--- src/rtl/lelo_period_meter.sv ---
// rtl/lelo_period_meter.sv - reciprocal period meter for the LELO temperature oscillator
//
// Enables the oscillator, lets it settle, then counts clk cycles spanning
// N oscillator periods and offers the count over a valid/ready handshake.
//
// Ports:
//   clk          system clock, must exceed 2x the oscillator frequency
//   reset        synchronous, active-high
//   osc_in       asynchronous oscillator pulse from the analog macro
//   start        single-cycle request to begin a measurement (IDLE only)
//   n_periods    oscillator periods to span, latched on accepted start, 0 means 1
//   osc_en       oscillator enable to the analog macro
//   busy         high in every state except IDLE
//   result       measured clk cycles (all ones when overflow)
//   result_valid result available, held until result_ready
//   result_ready consumer accepts result
//   overflow     qualifies result: measurement saturated or timed out

module lelo_period_meter #(
    parameter int CNT_W      = 16,
    parameter int NPER_W     = 4,
    parameter int SETTLE_CYC = 8
) (
    input  logic              clk,
    input  logic              reset,
    input  logic              osc_in,
    input  logic              start,
    input  logic [NPER_W-1:0] n_periods,
    output logic              osc_en,
    output logic              busy,
    output logic [CNT_W-1:0]  result,
    output logic              result_valid,
    input  logic              result_ready,
    output logic              overflow
);

    typedef enum logic [2:0] {
        IDLE    = 3'd0,
        SETTLE  = 3'd1,
        ARM     = 3'd2,
        MEASURE = 3'd3,
        HOLD    = 3'd4
    } state_t;

    localparam logic [CNT_W-1:0] CNT_MAX     = '1;
    localparam logic [CNT_W-1:0] SETTLE_LAST = CNT_W'(SETTLE_CYC - 1);

    state_t state, next_state;

    logic              s1, s2, s3;
    logic [NPER_W-1:0] n_lat;
    logic [NPER_W-1:0] edge_cnt;
    logic [CNT_W-1:0]  timer;
    logic [CNT_W-1:0]  cnt;

    logic rise;
    logic settle_done;
    logic arm_timeout;
    logic meas_sat;
    logic last_edge;

    // Arming and stopping both use the same delayed strobe, so the
    // synchronizer latency cancels out of the measured count.
    assign rise        = s2 & ~s3;
    assign settle_done = (timer == SETTLE_LAST);
    assign arm_timeout = (timer == CNT_MAX);
    assign meas_sat    = (cnt == CNT_MAX);
    // edge_cnt never exceeds N-1, so the extra bit only guards the +1.
    assign last_edge   = rise &&
                         ((NPER_W+1)'(edge_cnt) + (NPER_W+1)'(1) == (NPER_W+1)'(n_lat));

    always_comb begin
        next_state   = state;
        osc_en       = 1'b0;
        busy         = 1'b1;
        result_valid = 1'b0;
        unique case (state)
            IDLE: begin
                busy = 1'b0;
                if (start) next_state = SETTLE;
            end
            SETTLE: begin
                osc_en = 1'b1;
                if (settle_done) next_state = ARM;
            end
            ARM: begin
                osc_en = 1'b1;
                if (rise)             next_state = MEASURE;
                else if (arm_timeout) next_state = HOLD;
            end
            MEASURE: begin
                osc_en = 1'b1;
                if (last_edge || meas_sat) next_state = HOLD;
            end
            HOLD: begin
                result_valid = 1'b1;
                if (result_ready) next_state = IDLE;
            end
            default: next_state = IDLE;
        endcase
    end

    always_ff @(posedge clk) begin
        if (reset) begin
            state    <= IDLE;
            s1       <= 1'b0;
            s2       <= 1'b0;
            s3       <= 1'b0;
            n_lat    <= '0;
            edge_cnt <= '0;
            timer    <= '0;
            cnt      <= '0;
            result   <= '0;
            overflow <= 1'b0;
        end else begin
            state <= next_state;
            s1    <= osc_in;
            s2    <= s1;
            s3    <= s2;
            unique case (state)
                IDLE: begin
                    if (start) begin
                        n_lat <= (n_periods == '0) ? NPER_W'(1) : n_periods;
                        timer <= '0;
                    end
                end
                SETTLE: begin
                    // Timer is reused as the ARM timeout, so leave it cleared.
                    timer <= settle_done ? '0 : timer + 1'b1;
                end
                ARM: begin
                    if (rise) begin
                        cnt      <= '0;
                        edge_cnt <= '0;
                    end else if (arm_timeout) begin
                        result   <= CNT_MAX;
                        overflow <= 1'b1;
                    end else begin
                        timer <= timer + 1'b1;
                    end
                end
                MEASURE: begin
                    // A completing edge at cnt == max would need max+1,
                    // which does not fit, so saturation wins there.
                    if (last_edge && !meas_sat) begin
                        result   <= cnt + 1'b1;
                        overflow <= 1'b0;
                    end else if (meas_sat) begin
                        result   <= CNT_MAX;
                        overflow <= 1'b1;
                    end else begin
                        cnt <= cnt + 1'b1;
                        if (rise) edge_cnt <= edge_cnt + 1'b1;
                    end
                end
                HOLD: begin
                end
                default: begin
                end
            endcase
        end
    end

endmodule

--- config.mk ---
export PLATFORM = asap7
export DESIGN_NAME = lelo_period_meter
export DESIGN_NICKNAME = d
export VERILOG_FILES = /design/src/rtl/lelo_period_meter.sv
export SDC_FILE = /design/constraint.sdc
export NUM_CORES = 1
export LEC_CHECK = 0
export BUFFER_PORTS_ARGS = -buffer_cell BUFx2_ASAP7_75t_R
export CORE_MARGIN = 1
export CORE_UTILIZATION = 30
export CORNER = BC
export CTS_BUF_LIST = BUFx4_ASAP7_75t_R BUFx8_ASAP7_75t_R BUFx16f_ASAP7_75t_R
export CTS_CLUSTER_DIAMETER = 5
export DETAILED_ROUTE_END_ITERATION = 8
export HOLD_SLACK_MARGIN = 8.0
export PLACE_DENSITY_LB_ADDON = 0.25
export SYNTH_ARGS = -nofsm -noshare
export SYNTH_HDL_FRONTEND = slang
export SYNTH_SLANG_ARGS = --single-unit
--- constraint.sdc ---
# times in ps, capacitances in fF
create_clock -name clk -period 317 [get_ports clk]
set_input_delay 79.25 -clock clk [delete_from_list [all_inputs] [get_ports clk]]
set_output_delay 79.25 -clock clk [all_outputs]
set_load 2 [all_outputs]
==> report_table.html, run 1 <==
<table>
<tr><th>Metric</th><th>Value</th></tr>
<tr><th colspan="2">Die</th></tr>
<tr><td>Chip Height</td><td>15.3 um</td></tr>
<tr><td>Width of the chip</td><td>15.3 um</td></tr>
<tr><td>Overall die area</td><td>235 sq um</td></tr>
<tr><td>Initial standard-cell utilization of the core</td><td>30.4%</td></tr>
<tr><td>Core Footprint</td><td>176 sq um</td></tr>
<tr><td>I/O pin count</td><td>29</td></tr>
<tr><td>Row Count</td><td>49</td></tr>
<tr><th colspan="2">Synth</th></tr>
<tr><td>Primary FF master, synth</td><td>DFFHQNx1</td></tr>
<tr><td>Yosys warnings</td><td>1</td></tr>
<tr><td>Share of flip-flops with an asynchronous set or reset after synthesis</td><td>0%</td></tr>
<tr><td>Net count of the mapped netlist</td><td>425</td></tr>
<tr><td>Sequential area share after synthesis</td><td>34.4%</td></tr>
<tr><td>Mean area per synthesized cell</td><td>0.128 sq um</td></tr>
<tr><td>Synth cell types</td><td>36</td></tr>
<tr><td>Area of the mapped netlist</td><td>53.4 sq um</td></tr>
<tr><td>Mapped Cells</td><td>416</td></tr>
<tr><td>Number of synthesized register bits</td><td>63</td></tr>
<tr><th colspan="2">Placed design</th></tr>
<tr><td>Half-perimeter wire length of the detailed placement result</td><td>731 um</td></tr>
<tr><td>RePlAce Congestion</td><td>0.522</td></tr>
<tr><td># placed instances</td><td>522</td></tr>
<tr><td>IO Port Bufs</td><td>28</td></tr>
<tr><th colspan="2">Global routing</th></tr>
<tr><td>Vias in the first global route</td><td>3602</td></tr>
<tr><td>Largest net degree at the start of global routing</td><td>26</td></tr>
<tr><td>Total Routing Usage GR</td><td>5.67%</td></tr>
<tr><td>First-pass GRT wire length</td><td>1680 um</td></tr>
<tr><td>Aggregate global routing overflow</td><td>0</td></tr>
<tr><th colspan="2">Route</th></tr>
<tr><td>Detail Route Antenna Nets</td><td>0</td></tr>
<tr><td>Violation count after the first detailed-routing iteration</td><td>81</td></tr>
<tr><td>Via-per-instance ratio</td><td>7.01</td></tr>
<tr><td>Total routed wirelength</td><td>1050 um</td></tr>
<tr><td>Number of detailed-routing iterations run before antenna repair</td><td>2</td></tr>
<tr><td>Count of vias placed by the detailed router</td><td>3774</td></tr>
<tr><td>Wire length per cell after detailed routing</td><td>1.95 um</td></tr>
<tr><td>Drc violations</td><td>0</td></tr>
<tr><th colspan="2">STA</th></tr>
<tr><td>Relative slew slack</td><td>57.9%</td></tr>
<tr><td>Minimum clock period</td><td>292 ps</td></tr>
<tr><td>Maximum frequency from static timing analysis</td><td>3420 MHz</td></tr>
<tr><td>Share of the clock period used by the worst path</td><td>92.1%</td></tr>
<tr><td>Max-slew violation total from the final report</td><td>0</td></tr>
<tr><td>Final TNS setup</td><td>0 ps</td></tr>
<tr><td>Pin slew with the least headroom to its limit</td><td>135 ps</td></tr>
<tr><td>Total count of hold-check failures in the final report</td><td>0</td></tr>
<tr><td>Post-route clock skew</td><td>3.74 ps</td></tr>
<tr><td>Setup-violating endpoint count in the final report</td><td>0</td></tr>
<tr><td>Unrepaired setup endpoints after global routing</td><td>no</td></tr>
<tr><th colspan="2">Layout</th></tr>
<tr><td>Antenna diodes</td><td>0</td></tr>
<tr><td>Commonest non-fill, non-tap cells in the layout</td><td>63 x DFFHQNx1, 56 x INVx1, 52 x OR3x1, 28 x BUFx2, 26 x AOI21x1</td></tr>
<tr><td>Seq. cell area</td><td>18.4 sq um</td></tr>
<tr><td>Area grow syn2layout</td><td>10.1%</td></tr>
<tr><td>Fraction of layout cells with a size suffix above 1</td><td>24.5%</td></tr>
<tr><td>Area occupied by multi-input gates</td><td>30.1 sq um</td></tr>
<tr><td>FILL cells</td><td>842</td></tr>
<tr><td>Post-route insts no fill</td><td>538</td></tr>
<tr><td>Most common library cell in the layout ignoring fill and taps</td><td>DFFHQNx1</td></tr>
<tr><td>Net count, final</td><td>444</td></tr>
<tr><th colspan="2">Worst setup path</th></tr>
<tr><td>Crit path required time</td><td>352 ps</td></tr>
<tr><td>Max FO, Critical Path</td><td>13</td></tr>
<tr><td>Data arrival time of the worst path</td><td>327 ps</td></tr>
<tr><td>Register-to-Register Path Depth</td><td>7</td></tr>
<tr><td>Crit end category</td><td>register</td></tr>
<tr><td>Startpoint type of the worst setup path</td><td>register</td></tr>
<tr><td>Crit path kind</td><td>reg2reg</td></tr>
<tr><th colspan="2">Pwr</th></tr>
<tr><td>Cell-internal power</td><td>0.000591 W</td></tr>
<tr><td>Leakage power summed over all cells</td><td>34.0 nW</td></tr>
<tr><td>Pwr per Cell Area</td><td>15300 nW/um^2</td></tr>
<tr><td>Switching portion of total power</td><td>34.3%</td></tr>
<tr><td>Worst ir drop on vdd</td><td>4340 uV</td></tr>
<tr><td>Part of the total power dissipated in combinational logic</td><td>31.2%</td></tr>
<tr><td>Switching power</td><td>0.000309 W</td></tr>
<tr><td>Portion of total power attributed to the clock network</td><td>30.7%</td></tr>
<tr><td>Sequential share of power</td><td>38.1%</td></tr>
<tr><th colspan="2">Clock network</th></tr>
<tr><td>Bufs on Longest Clock Path</td><td>2</td></tr>
<tr><td>TritonCTS clock tree</td><td>built</td></tr>
<tr><td>Count of hold buffers inserted by post-cts repair</td><td>0</td></tr>
<tr><td>CTS root buf</td><td>BUFx4</td></tr>
<tr><td>Sink count of the clock tree</td><td>63</td></tr>
<tr><td>Post-CTS setup repair buffer count</td><td>0</td></tr>
<tr><td>H-tree depth</td><td>3</td></tr>
<tr><td>Number of buffers created by CTS</td><td>9</td></tr>
<tr><td>Skew-Pair Late Insertion Delay</td><td>48 ps</td></tr>
<tr><td>Reg clk slew, reported paths</td><td>18 ps</td></tr>
<tr><td>Number of gates given a new drive strength after cts</td><td>0</td></tr>
<tr><th colspan="2">Worst hold path</th></tr>
<tr><td>Number of cells on the worst hold path</td><td>1</td></tr>
<tr><td>Worst min path class</td><td>reg2reg</td></tr>
<tr><th colspan="2">Run</th></tr>
<tr><td>Number of maximum-capacitance constraint violations</td><td>0</td></tr>
<tr><th colspan="2">Run status</th></tr>
<tr><td>Result of the run</td><td>completed</td></tr>
</table>
==> layout make-up <==
cell class                      instances  area share (%)
Multi-Input combinational cell        268            51.2
Sequential cell                        63            31.2
Timing Repair Buffer                   37            4.91
Tap cell                               98            4.86
Inverter                               56            4.17
Clock buffer                           12            2.95
Clock inverter                          4           0.620
==> flip-flops by register name, indices dropped and copies added (netlist names) <==
register and count:
cnt 16, edge_cnt 4, n_lat 4, overflow 1, result 16, s1 1, s2 1, s3 1
state 3, timer 16
==> metrics by stage <==
| stage | power (W) | worst slack [ps] | hold WS (ps) | instance area, sq um | utilization, % |
|---|---|---|---|---|---|
| after floorplan | 0.000610 | 61.2 | 32.8 | 53.4 | - |
| after global placement | 0.000635 | 32.1 | 33.7 | 56.7 | 32.3 |
| after detailed placement | 0.000635 | 30.5 | 33.4 | 56.7 | 32.3 |
| after CTS | 0.000905 | 23.9 | 31.6 | 58.8 | 33.4 |
| after global routing | 0.000927 | 14.4 | 32.0 | 58.8 | 33.4 |
| final | 0.000900 | 24.9 | 31.3 | 58.8 | 33.4 |
==> metal layers <==
| metal | routed length (um) | part of all wire, % | track usage, % |
|---|---|---|---|
| M7 | 0 | 0 | 0 |
| M6 | 0 | 0 | 0 |
| M5 | 27 | 2.6 | 1.84 |
| M4 | 57 | 5.4 | 1.98 |
| M3 | 537 | 51 | 12.0 |
| M2 | 426 | 41 | 11.7 |
==> worst paths after layout <==
| path | start | endpoint | slack [ps] |
|---|---|---|---|
| max | edge_cnt[0] | cnt[13] | 25 |
| min | s1 | s2 | 31 |
| max reg2reg | edge_cnt[0] | cnt[13] | 25 |
| min reg2reg | s1 | s2 | 31 |
==> power groups by stage <==
stage	Clock (W)	Sequential [W]	Combinational, W
CTS	0.000280	0.000343	0.000282
global placement	0	0.000354	0.000281
floorplan	0	0.000344	0.000266
detailed placement	0	0.000354	0.000281
finish	0.000277	0.000343	0.000281
global route	0.000290	0.000343	0.000293
==> cell families (layout without fill, tap and decap cells) <==
group	count (synthesis)	in the layout	synth area share, %
XOR/XNOR	12	12	3.63
AND/OR/NAND/NOR	140	140	25.3
flip-flops	63	63	34.4
AO/OA/AOI/OAI	116	116	27.5
buffers and inverters	85	109	9.15
==> synth_stat cells (4+ instances only) <==
cell type,n,area (sq um)
AND3x1,7,0.612
AOI211x1,8,1.40
AND4x1,7,0.714
AND2x2,10,0.875
AO21x1,22,1.92
OAI21x1,13,1.52
OA21x2,12,1.22
AOI21x1,26,3.03
BUFx3,7,0.612
NAND2x1,11,0.962
OR5x1,6,0.700
OA211x2,8,0.933
NOR2x1,13,1.14
XNOR2x2,10,1.60
OR3x1,52,4.55
INVx1,56,2.45
OR2x2,7,0.612
BUFx2,19,1.39
DFFHQNx1,63,18.4
AO32x1,4,0.467
AOI221x1,14,2.86
AO22x1,5,0.656
OR4x1,14,1.43
==> worst max-delay path: stages (launching register included) <==
cell,delay (ps)
DFFHQNx1,65
XOR2x1,23
AND4x1,24
AND5x1,41
AOI211x1,60
BUFx3,33
OR3x1,22
AOI21x1,9
Power figures use the tool's default switching activity.
==> inputs of run 2 (changes only) <==
--- a/config.mk
+++ b/config.mk
@@ -12,7 +12,7 @@
 export CTS_BUF_LIST = BUFx4_ASAP7_75t_R BUFx8_ASAP7_75t_R BUFx16f_ASAP7_75t_R
 export CTS_CLUSTER_DIAMETER = 5
 export DETAILED_ROUTE_END_ITERATION = 8
-export HOLD_SLACK_MARGIN = 8.0
+export HOLD_SLACK_MARGIN = 15.0
 export PLACE_DENSITY_LB_ADDON = 0.25
 export SYNTH_ARGS = -nofsm -noshare
 export SYNTH_HDL_FRONTEND = slang
==> constraint.sdc (replaced) <==
# times in ps, capacitances in fF
create_clock -name clk -period 250 [get_ports clk]
set_input_delay 62.5 -clock clk [delete_from_list [all_inputs] [get_ports clk]]
set_output_delay 62.5 -clock clk [all_outputs]
set_load 2 [all_outputs]
==> run 2 against run 1 <==
Clock skew down 0.53 ps. Sequential share of layout area shrank 1.4 points. Worst setup slack lost 16 ps. First-iteration DRC count is the same. Sequential cell count is the same. Fmax rose by 21%. Highest routed layer unchanged.
==> report_table.html, run 2 (synthesis results as in run 1) <==
<table>
<tr><th>Metric</th><th>Value</th></tr>
<tr><th colspan="2">Run status</th></tr>
<tr><td>Result of the run</td><td>completed</td></tr>
<tr><th colspan="2">Worst setup path</th></tr>
<tr><td>Largest stage delay, worst path</td><td>50 ps (-15 ps)</td></tr>
<tr><td>Crit path kind</td><td>reg2reg</td></tr>
<tr><td>Crit end category</td><td>register</td></tr>
<tr><td>Slowest cell on the critical path</td><td>DFFHQNx1</td></tr>
<tr><td>CP bufs+invs</td><td>1 (unchanged)</td></tr>
<tr><td>Data arrival time of the worst path</td><td>280 ps (-48 ps)</td></tr>
<tr><td>Startpoint type of the worst setup path</td><td>register</td></tr>
<tr><td>Crit path required time</td><td>288 ps (-64 ps)</td></tr>
<tr><td>Family with the most delay on the worst path</td><td>simple AND/OR/NAND/NOR gates</td></tr>
<tr><td>Cell with the most instances on the worst path</td><td>OR4x1</td></tr>
<tr><td>Max FO, Critical Path</td><td>15 (+2)</td></tr>
<tr><td>Critical path, cell by cell</td><td>OR4x1 &gt; OA211x2 &gt; OR3x2 &gt; AO211x2 &gt; BUFx4f &gt; OR4x1 &gt; AOI21x1</td></tr>
<tr><th colspan="2">Pwr</th></tr>
<tr><td>Pwr per Cell Area</td><td>18200 nW/um^2 (+19%)</td></tr>
<tr><td>Leakage power summed over all cells</td><td>39.2 nW (+15%)</td></tr>
<tr><td>Worst ir drop on vdd</td><td>3660 uV (-16%)</td></tr>
<tr><td>Overall power after layout</td><td>0.00112 W (+25%)</td></tr>
<tr><th colspan="2">Layout</th></tr>
<tr><td>Share of the core filled with cells in the final layout</td><td>35.1% (+1.7 points)</td></tr>
<tr><td>Fin area</td><td>61.8 sq um (+5.1%)</td></tr>
<tr><td>Largest registers</td><td>cnt: 16 flops, result: 16 flops, timer: 16 flops</td></tr>
<tr><td>Most common library cell in the layout ignoring fill and taps</td><td>DFFHQNx1</td></tr>
<tr><td>Net count, final</td><td>480 (+8.1%)</td></tr>
<tr><td>Antenna diodes</td><td>0 (unchanged)</td></tr>
<tr><td>Commonest non-fill, non-tap cells in the layout</td><td>60 x DFFHQNx1, 56 x INVx1, 52 x OR3x1, 41 x BUFx3, 28 x BUFx2</td></tr>
<tr><td>Fraction of layout cells with a size suffix above 1</td><td>30.9% (+6.3 points)</td></tr>
<tr><td>Area grow syn2layout</td><td>15.7%</td></tr>
<tr><th colspan="2">Clock network</th></tr>
<tr><td>CTS root buf</td><td>BUFx4</td></tr>
<tr><td>Reg clk slew, reported paths</td><td>18 ps (about the same)</td></tr>
<tr><td>Count of hold buffers inserted by post-cts repair</td><td>0 (unchanged)</td></tr>
<tr><td>H-tree depth</td><td>3 (unchanged)</td></tr>
<tr><td>Skew-Pair Late Insertion Delay</td><td>48 ps (about the same)</td></tr>
<tr><td>TritonCTS clock tree</td><td>built</td></tr>
<tr><td>Number of buffers created by CTS</td><td>9 (unchanged)</td></tr>
<tr><td>Sink count of the clock tree</td><td>63 (unchanged)</td></tr>
<tr><td>Bufs on Longest Clock Path</td><td>2 (unchanged)</td></tr>
<tr><th colspan="2">Global routing</th></tr>
<tr><td>First-pass GRT wire length</td><td>1730 um (+2.8%)</td></tr>
<tr><td>Total Routing Usage GR</td><td>5.77% (+0.099 points)</td></tr>
<tr><td>Aggregate global routing overflow</td><td>0 (unchanged)</td></tr>
<tr><td>Largest net degree at the start of global routing</td><td>26 (unchanged)</td></tr>
<tr><td>Vias in the first global route</td><td>3635 (+0.92%)</td></tr>
<tr><th colspan="2">Die</th></tr>
<tr><td>Overall die area</td><td>235 sq um (unchanged)</td></tr>
<tr><td>I/O pin count</td><td>29 (unchanged)</td></tr>
<tr><td>Row Count</td><td>49 (unchanged)</td></tr>
<tr><td>Core Footprint</td><td>176 sq um (unchanged)</td></tr>
<tr><td>Width of the chip</td><td>15.3 um (unchanged)</td></tr>
<tr><td>Initial standard-cell utilization of the core</td><td>30.4% (unchanged)</td></tr>
<tr><td>Chip Height</td><td>15.3 um (unchanged)</td></tr>
<tr><th colspan="2">STA</th></tr>
<tr><td>Post-route clock skew</td><td>3.21 ps (-0.527 ps)</td></tr>
<tr><td>Pin slew with the least headroom to its limit</td><td>82.0 ps (-52.8 ps)</td></tr>
<tr><td>Max-slew violation total from the final report</td><td>0 (unchanged)</td></tr>
<tr><td>Relative slew slack</td><td>74.4% (+17 points)</td></tr>
<tr><td>Unrepaired setup endpoints after global routing</td><td>no</td></tr>
<tr><td>Total count of hold-check failures in the final report</td><td>0 (unchanged)</td></tr>
<tr><td>Share of the clock period used by the worst path</td><td>96.6% (+4.4 points)</td></tr>
<tr><td>Minimum clock period</td><td>241 ps (-50.6 ps)</td></tr>
<tr><td>Setup-violating endpoint count in the final report</td><td>0 (unchanged)</td></tr>
<tr><td>Final hold slack</td><td>25.4 ps (-5.90 ps)</td></tr>
<tr><td>Maximum frequency from static timing analysis</td><td>4140 MHz (+21%)</td></tr>
<tr><th colspan="2">Placed design</th></tr>
<tr><td>RePlAce Congestion</td><td>0.537 (+2.9%)</td></tr>
<tr><td>IO Port Bufs</td><td>28 (unchanged)</td></tr>
<tr><td>Half-perimeter wire length of the detailed placement result</td><td>771 um (+5.4%)</td></tr>
<tr><td>Placed Instance Area</td><td>59.5 sq um (+5.0%)</td></tr>
<tr><th colspan="2">Route</th></tr>
<tr><td>Violation count after the first detailed-routing iteration</td><td>81 (unchanged)</td></tr>
<tr><td>Drc violations</td><td>0 (unchanged)</td></tr>
<tr><td>Count of vias placed by the detailed router</td><td>3868 (+2.5%)</td></tr>
<tr><td>M2 Routed Length</td><td>427 um (+0.23%)</td></tr>
<tr><td>Total routed wirelength</td><td>1050 um (+0.38%)</td></tr>
<tr><td>Via-per-instance ratio</td><td>6.74 (-3.9%)</td></tr>
<tr><td>Detail Route M3 WL</td><td>540 um (+0.56%)</td></tr>
<tr><td>Number of detailed-routing iterations run before antenna repair</td><td>4 (+2)</td></tr>
<tr><td>Detail Route Antenna Nets</td><td>0 (unchanged)</td></tr>
<tr><td>M4 wire length</td><td>60 um (+5.3%)</td></tr>
<tr><td>Wire length per cell after detailed routing</td><td>1.83 um (-5.9%)</td></tr>
<tr><th colspan="2">Run</th></tr>
<tr><td>Number of maximum-capacitance constraint violations</td><td>0 (unchanged)</td></tr>
<tr><th colspan="2">Worst hold path</th></tr>
<tr><td>Worst min path class</td><td>in2reg</td></tr>
</table>
run 2: cell count changes in the layout (fill, tap and decap cells not counted), sizes merged:
| cell | change |
|---|---|
| BUF | +34 |
| INV | +2 |
run 2: area by class of cell:
| cell class | instances | area [sq um] |
|---|---|---|
| Fill cell | 839 | 114 |
| Clock buffer | 10 | 1.24 |
| Inverter | 56 | 2.45 |
| Timing Repair Buffer | 73 | 6.18 |
| Clock inverter | 6 | 0.496 |
| Multi-Input combinational cell | 268 | 30.1 |
| Sequential cell | 63 | 18.4 |
| Tap cell | 98 | 2.86 |
run 2: path summary, 6_finish.rpt:
check	startpoint	endpoint	slack, ps	cells after the start
max reg2reg	edge_cnt[2]	cnt[13]	9	7
max	edge_cnt[2]	cnt[13]	9	7
min reg2reg	s1	s2	31	1
min	osc_in	s1	25	2
run 2: metal layers:
metal  track usage, %  up-vias  part of all wire (%)
M7                  0        -                     0
M6                  0        0                     0
M5               1.47        0                   2.1
M4               2.27       35                   5.7
M3               11.7      132                    51
M2               12.6     2111                    41
M1                  -     1590                     -
run 2: through the flow:
| stage | std cells | setup TNS, ps | setup slack, ps |
|---|---|---|---|
| global placement | 553 | -0.928 | -0.488 |
| finish | 574 | 0 | 8.54 |
| global route | 574 | 0 | 0.262 |
| detailed placement | 553 | -7.98 | -3.88 |
| floorplan | 416 | -2.29 | -2.29 |
| CTS | 571 | 0 | 0.659 |
run 2: where the power goes:
group          switching [W]  total, W  internal [W]
Combinational       0.000216  0.000396      0.000180
Clock               0.000162  0.000298      0.000136
Sequential         0.0000175  0.000428      0.000410
run 2: what timing repair did:
item / 4_1_cts / 5_1_grt
pin swaps: 0 / 2
setup endpoints to repair: 9 / 11
setup buffers: 2 / 3
resized for setup: 2 / 1
cloned: 0 / 0
==> inputs of run 3 (changes only) <==
--- a/config.mk
+++ b/config.mk
@@ -9,7 +9,7 @@
 export CORE_MARGIN = 1
 export CORE_UTILIZATION = 30
 export CORNER = BC
-export CTS_BUF_LIST = BUFx4_ASAP7_75t_R BUFx8_ASAP7_75t_R BUFx16f_ASAP7_75t_R
+export CTS_BUF_LIST = BUFx8_ASAP7_75t_R
 export CTS_CLUSTER_DIAMETER = 5
 export DETAILED_ROUTE_END_ITERATION = 8
 export HOLD_SLACK_MARGIN = 15.0
==> run 3 against run 2 <==
Highest routed layer unchanged. Sequential cell count unchanged. Clock power is 16% higher. Count of clock-buffer cells in the layout shrank 1. Combinational power about the same. Largest cell class unchanged. Hold slack better by 6.5 ps. First-iteration DRC count shrank 9.9%. Fmax fell by 1.2%. Worst setup slack got worse by 2.9 ps. Utilization is 0.19 points higher. Clock skew fell by 0.72 ps.
==> report_table.html, run 3 (synthesis results as in run 1) <==
<table>
<tr><th>Metric</th><th>Value</th></tr>
<tr><th colspan="2">STA</th></tr>
<tr><td>Maximum frequency from static timing analysis</td><td>4090 MHz (-1.2%)</td></tr>
<tr><td>Final TNS setup</td><td>0 ps (unchanged)</td></tr>
<tr><td>Relative slew slack</td><td>74.8% (+0.38 points)</td></tr>
<tr><td>Post-route clock skew</td><td>2.49 ps (-0.724 ps)</td></tr>
<tr><td>Pin slew with the least headroom to its limit</td><td>80.8 ps (-1.21 ps)</td></tr>
<tr><td>Minimum clock period</td><td>244 ps (+2.86 ps)</td></tr>
<tr><td>Final hold slack</td><td>32.0 ps (+6.55 ps)</td></tr>
<tr><td>Share of the clock period used by the worst path</td><td>97.7% (+1.1 points)</td></tr>
<tr><td>Max-slew violation total from the final report</td><td>0 (unchanged)</td></tr>
<tr><td>Total count of hold-check failures in the final report</td><td>0 (unchanged)</td></tr>
<tr><td>Unrepaired setup endpoints after global routing</td><td>no</td></tr>
<tr><td>Setup-violating endpoint count in the final report</td><td>0 (unchanged)</td></tr>
<tr><th colspan="2">Clock network</th></tr>
<tr><td>Skew-Pair Late Insertion Delay</td><td>41 ps (-7 ps)</td></tr>
<tr><td>Sink count of the clock tree</td><td>63 (unchanged)</td></tr>
<tr><td>H-tree depth</td><td>3 (unchanged)</td></tr>
<tr><td>CTS root buf</td><td>BUFx8</td></tr>
<tr><td>TritonCTS clock tree</td><td>built</td></tr>
<tr><td>Number of buffers created by CTS</td><td>9 (unchanged)</td></tr>
<tr><td>Reg clk slew, reported paths</td><td>13 ps (-5 ps)</td></tr>
<tr><td>Bufs on Longest Clock Path</td><td>2 (unchanged)</td></tr>
<tr><th colspan="2">Route</th></tr>
<tr><td>Detail Route Antenna Nets</td><td>0 (unchanged)</td></tr>
<tr><td>Violation count after the first detailed-routing iteration</td><td>73 (-9.9%)</td></tr>
<tr><td>Drc violations</td><td>0 (unchanged)</td></tr>
<tr><td>Count of vias placed by the detailed router</td><td>3838 (-0.78%)</td></tr>
<tr><td>Wire length per cell after detailed routing</td><td>1.82 um (-0.40%)</td></tr>
<tr><td>Total routed wirelength</td><td>1050 um (-0.57%)</td></tr>
<tr><td>Number of detailed-routing iterations run before antenna repair</td><td>4 (unchanged)</td></tr>
<tr><td>Via-per-instance ratio</td><td>6.70 (-0.60%)</td></tr>
<tr><th colspan="2">Worst setup path</th></tr>
<tr><td>Data arrival time of the worst path</td><td>275 ps (-4 ps)</td></tr>
<tr><td>Startpoint type of the worst setup path</td><td>register</td></tr>
<tr><td>Startpoint of the worst setup timing path</td><td>edge_cnt[0]</td></tr>
<tr><td>Crit path required time</td><td>281 ps (-7 ps)</td></tr>
<tr><td>Crit path kind</td><td>reg2reg</td></tr>
<tr><td>Crit end category</td><td>register</td></tr>
<tr><td>Crit Reg-Reg Startpoint</td><td>edge_cnt[0]</td></tr>
<tr><td>Max FO, Critical Path</td><td>15 (unchanged)</td></tr>
<tr><th colspan="2">Pwr</th></tr>
<tr><td>Pwr per Cell Area</td><td>18900 nW/um^2 (+3.9%)</td></tr>
<tr><td>Overall power after layout</td><td>0.00117 W (+4.4%)</td></tr>
<tr><td>Leakage power summed over all cells</td><td>39.4 nW (+0.68%)</td></tr>
<tr><td>Worst ir drop on vdd</td><td>4730 uV (+29%)</td></tr>
<tr><th colspan="2">Layout</th></tr>
<tr><td>Area grow syn2layout</td><td>16.3%</td></tr>
<tr><td>Net count, final</td><td>479 (-0.21%)</td></tr>
<tr><td>Most common library cell in the layout ignoring fill and taps</td><td>DFFHQNx1</td></tr>
<tr><td>Antenna diodes</td><td>0 (unchanged)</td></tr>
<tr><td>Post-route insts no fill</td><td>573 (-0.17%)</td></tr>
<tr><td>Largest registers</td><td>cnt: 16 flops, result: 16 flops, timer: 16 flops</td></tr>
<tr><td>Fraction of layout cells with a size suffix above 1</td><td>30.7% (-0.15 points)</td></tr>
<tr><td>Commonest non-fill, non-tap cells in the layout</td><td>60 x DFFHQNx1, 56 x INVx1, 52 x OR3x1, 40 x BUFx3, 28 x BUFx2</td></tr>
<tr><th colspan="2">Placed design</th></tr>
<tr><td>Half-perimeter wire length of the detailed placement result</td><td>771 um (unchanged)</td></tr>
<tr><td>IO Port Bufs</td><td>28 (unchanged)</td></tr>
<tr><td>RePlAce Congestion</td><td>0.537 (unchanged)</td></tr>
<tr><td># placed instances</td><td>553 (unchanged)</td></tr>
<tr><th colspan="2">Global routing</th></tr>
<tr><td>Busiest metal layer after global routing</td><td>M2</td></tr>
<tr><td>Grt M3 use</td><td>11.7% (+0.039 points)</td></tr>
<tr><td>Vias in the first global route</td><td>3635 (unchanged)</td></tr>
<tr><td>First-pass GRT wire length</td><td>1730 um (-0.23%)</td></tr>
<tr><td>Global-route track usage on M2</td><td>12.5% (-0.078 points)</td></tr>
<tr><td>Total Routing Usage GR</td><td>5.77% (-0.0060 points)</td></tr>
<tr><td>Largest net degree at the start of global routing</td><td>26 (unchanged)</td></tr>
<tr><td>Aggregate global routing overflow</td><td>0 (unchanged)</td></tr>
<tr><td>Fraction of M4 tracks used by global routing</td><td>1.96% (-0.31 points)</td></tr>
<tr><th colspan="2">Worst hold path</th></tr>
<tr><td>Worst min path class</td><td>reg2reg</td></tr>
<tr><td>Worst hold path startpoint</td><td>s1</td></tr>
<tr><th colspan="2">Die</th></tr>
<tr><td>Width of the chip</td><td>15.3 um (unchanged)</td></tr>
<tr><td>Overall die area</td><td>235 sq um (unchanged)</td></tr>
<tr><td>Chip Height</td><td>15.3 um (unchanged)</td></tr>
<tr><td>Core Footprint</td><td>176 sq um (unchanged)</td></tr>
<tr><td>I/O pin count</td><td>29 (unchanged)</td></tr>
<tr><td>Initial standard-cell utilization of the core</td><td>30.4% (unchanged)</td></tr>
<tr><td>Row Count</td><td>49 (unchanged)</td></tr>
<tr><th colspan="2">Run</th></tr>
<tr><td>Number of maximum-capacitance constraint violations</td><td>0 (unchanged)</td></tr>
<tr><th colspan="2">Run status</th></tr>
<tr><td>Result of the run</td><td>completed</td></tr>
</table>
-- run 3: layout make-up --
type                            count  area, sq um
Multi-Input combinational cell    268         30.1
Clock buffer                        9         1.57
Sequential cell                    63         18.4
Fill cell                         836          114
Timing Repair Buffer               72         6.09
Clock inverter                      7        0.583
Inverter                           56         2.45
Tap cell                           98         2.86
-- run 3: final timing paths --
| check | depth (start not counted) | end | slack (ps) |
|---|---|---|---|
| worst max-delay path | 7 | cnt[13] | 6 |
| worst min-delay path | 1 | s2 | 32 |
| worst max register to register | 7 | cnt[13] | 6 |
| worst min register to register | 1 | s2 | 32 |
-- run 3: worst max-delay path: stages, from the launching register on --
cell and delay, ps:
DFFHQNx2 53, OR4x1 34, OA211x2 28, OR3x2 30, AO211x2 24, BUFx4f 22
OR4x1 30, AOI21x1 8
-- run 3: metal layers --
layer  routed length [um]  part of all wire (%)
M4                     52                   5.0
M5                     25                   2.4
M6                      0                     0
M2                    432                    41
M7                      0                     0
M3                    534                    51
-- run 3: what timing repair did --
item                       CTS  global route
setup buffers                0             4
hold buffers                 0             0
pin swaps                    0             1
setup endpoints to repair    3            11
gates resized for setup      1             2
-- run 3: report_power, final --
group / leakage, nW / total, W / switching, W / internal, W
combinational: 27.1 / 0.000395 / 0.000215 / 0.000180
clock: 1.79 / 0.000346 / 0.000167 / 0.000179
sequential: 10.5 / 0.000431 / 0.0000176 / 0.000413
total: 39.4 / 0.00117 / 0.000400 / 0.000772
-- run 3: through the flow --
step	cell area (sq um)	worst slack (ps)	util, %
after detailed placement	59.5	-3.88	33.9
after CTS	61.7	0.398	35.1
final	62.1	5.68	35.3
after global routing	62.1	0.728	35.3
after floorplan	53.4	-2.29	-
after global placement	59.5	-0.488	33.9
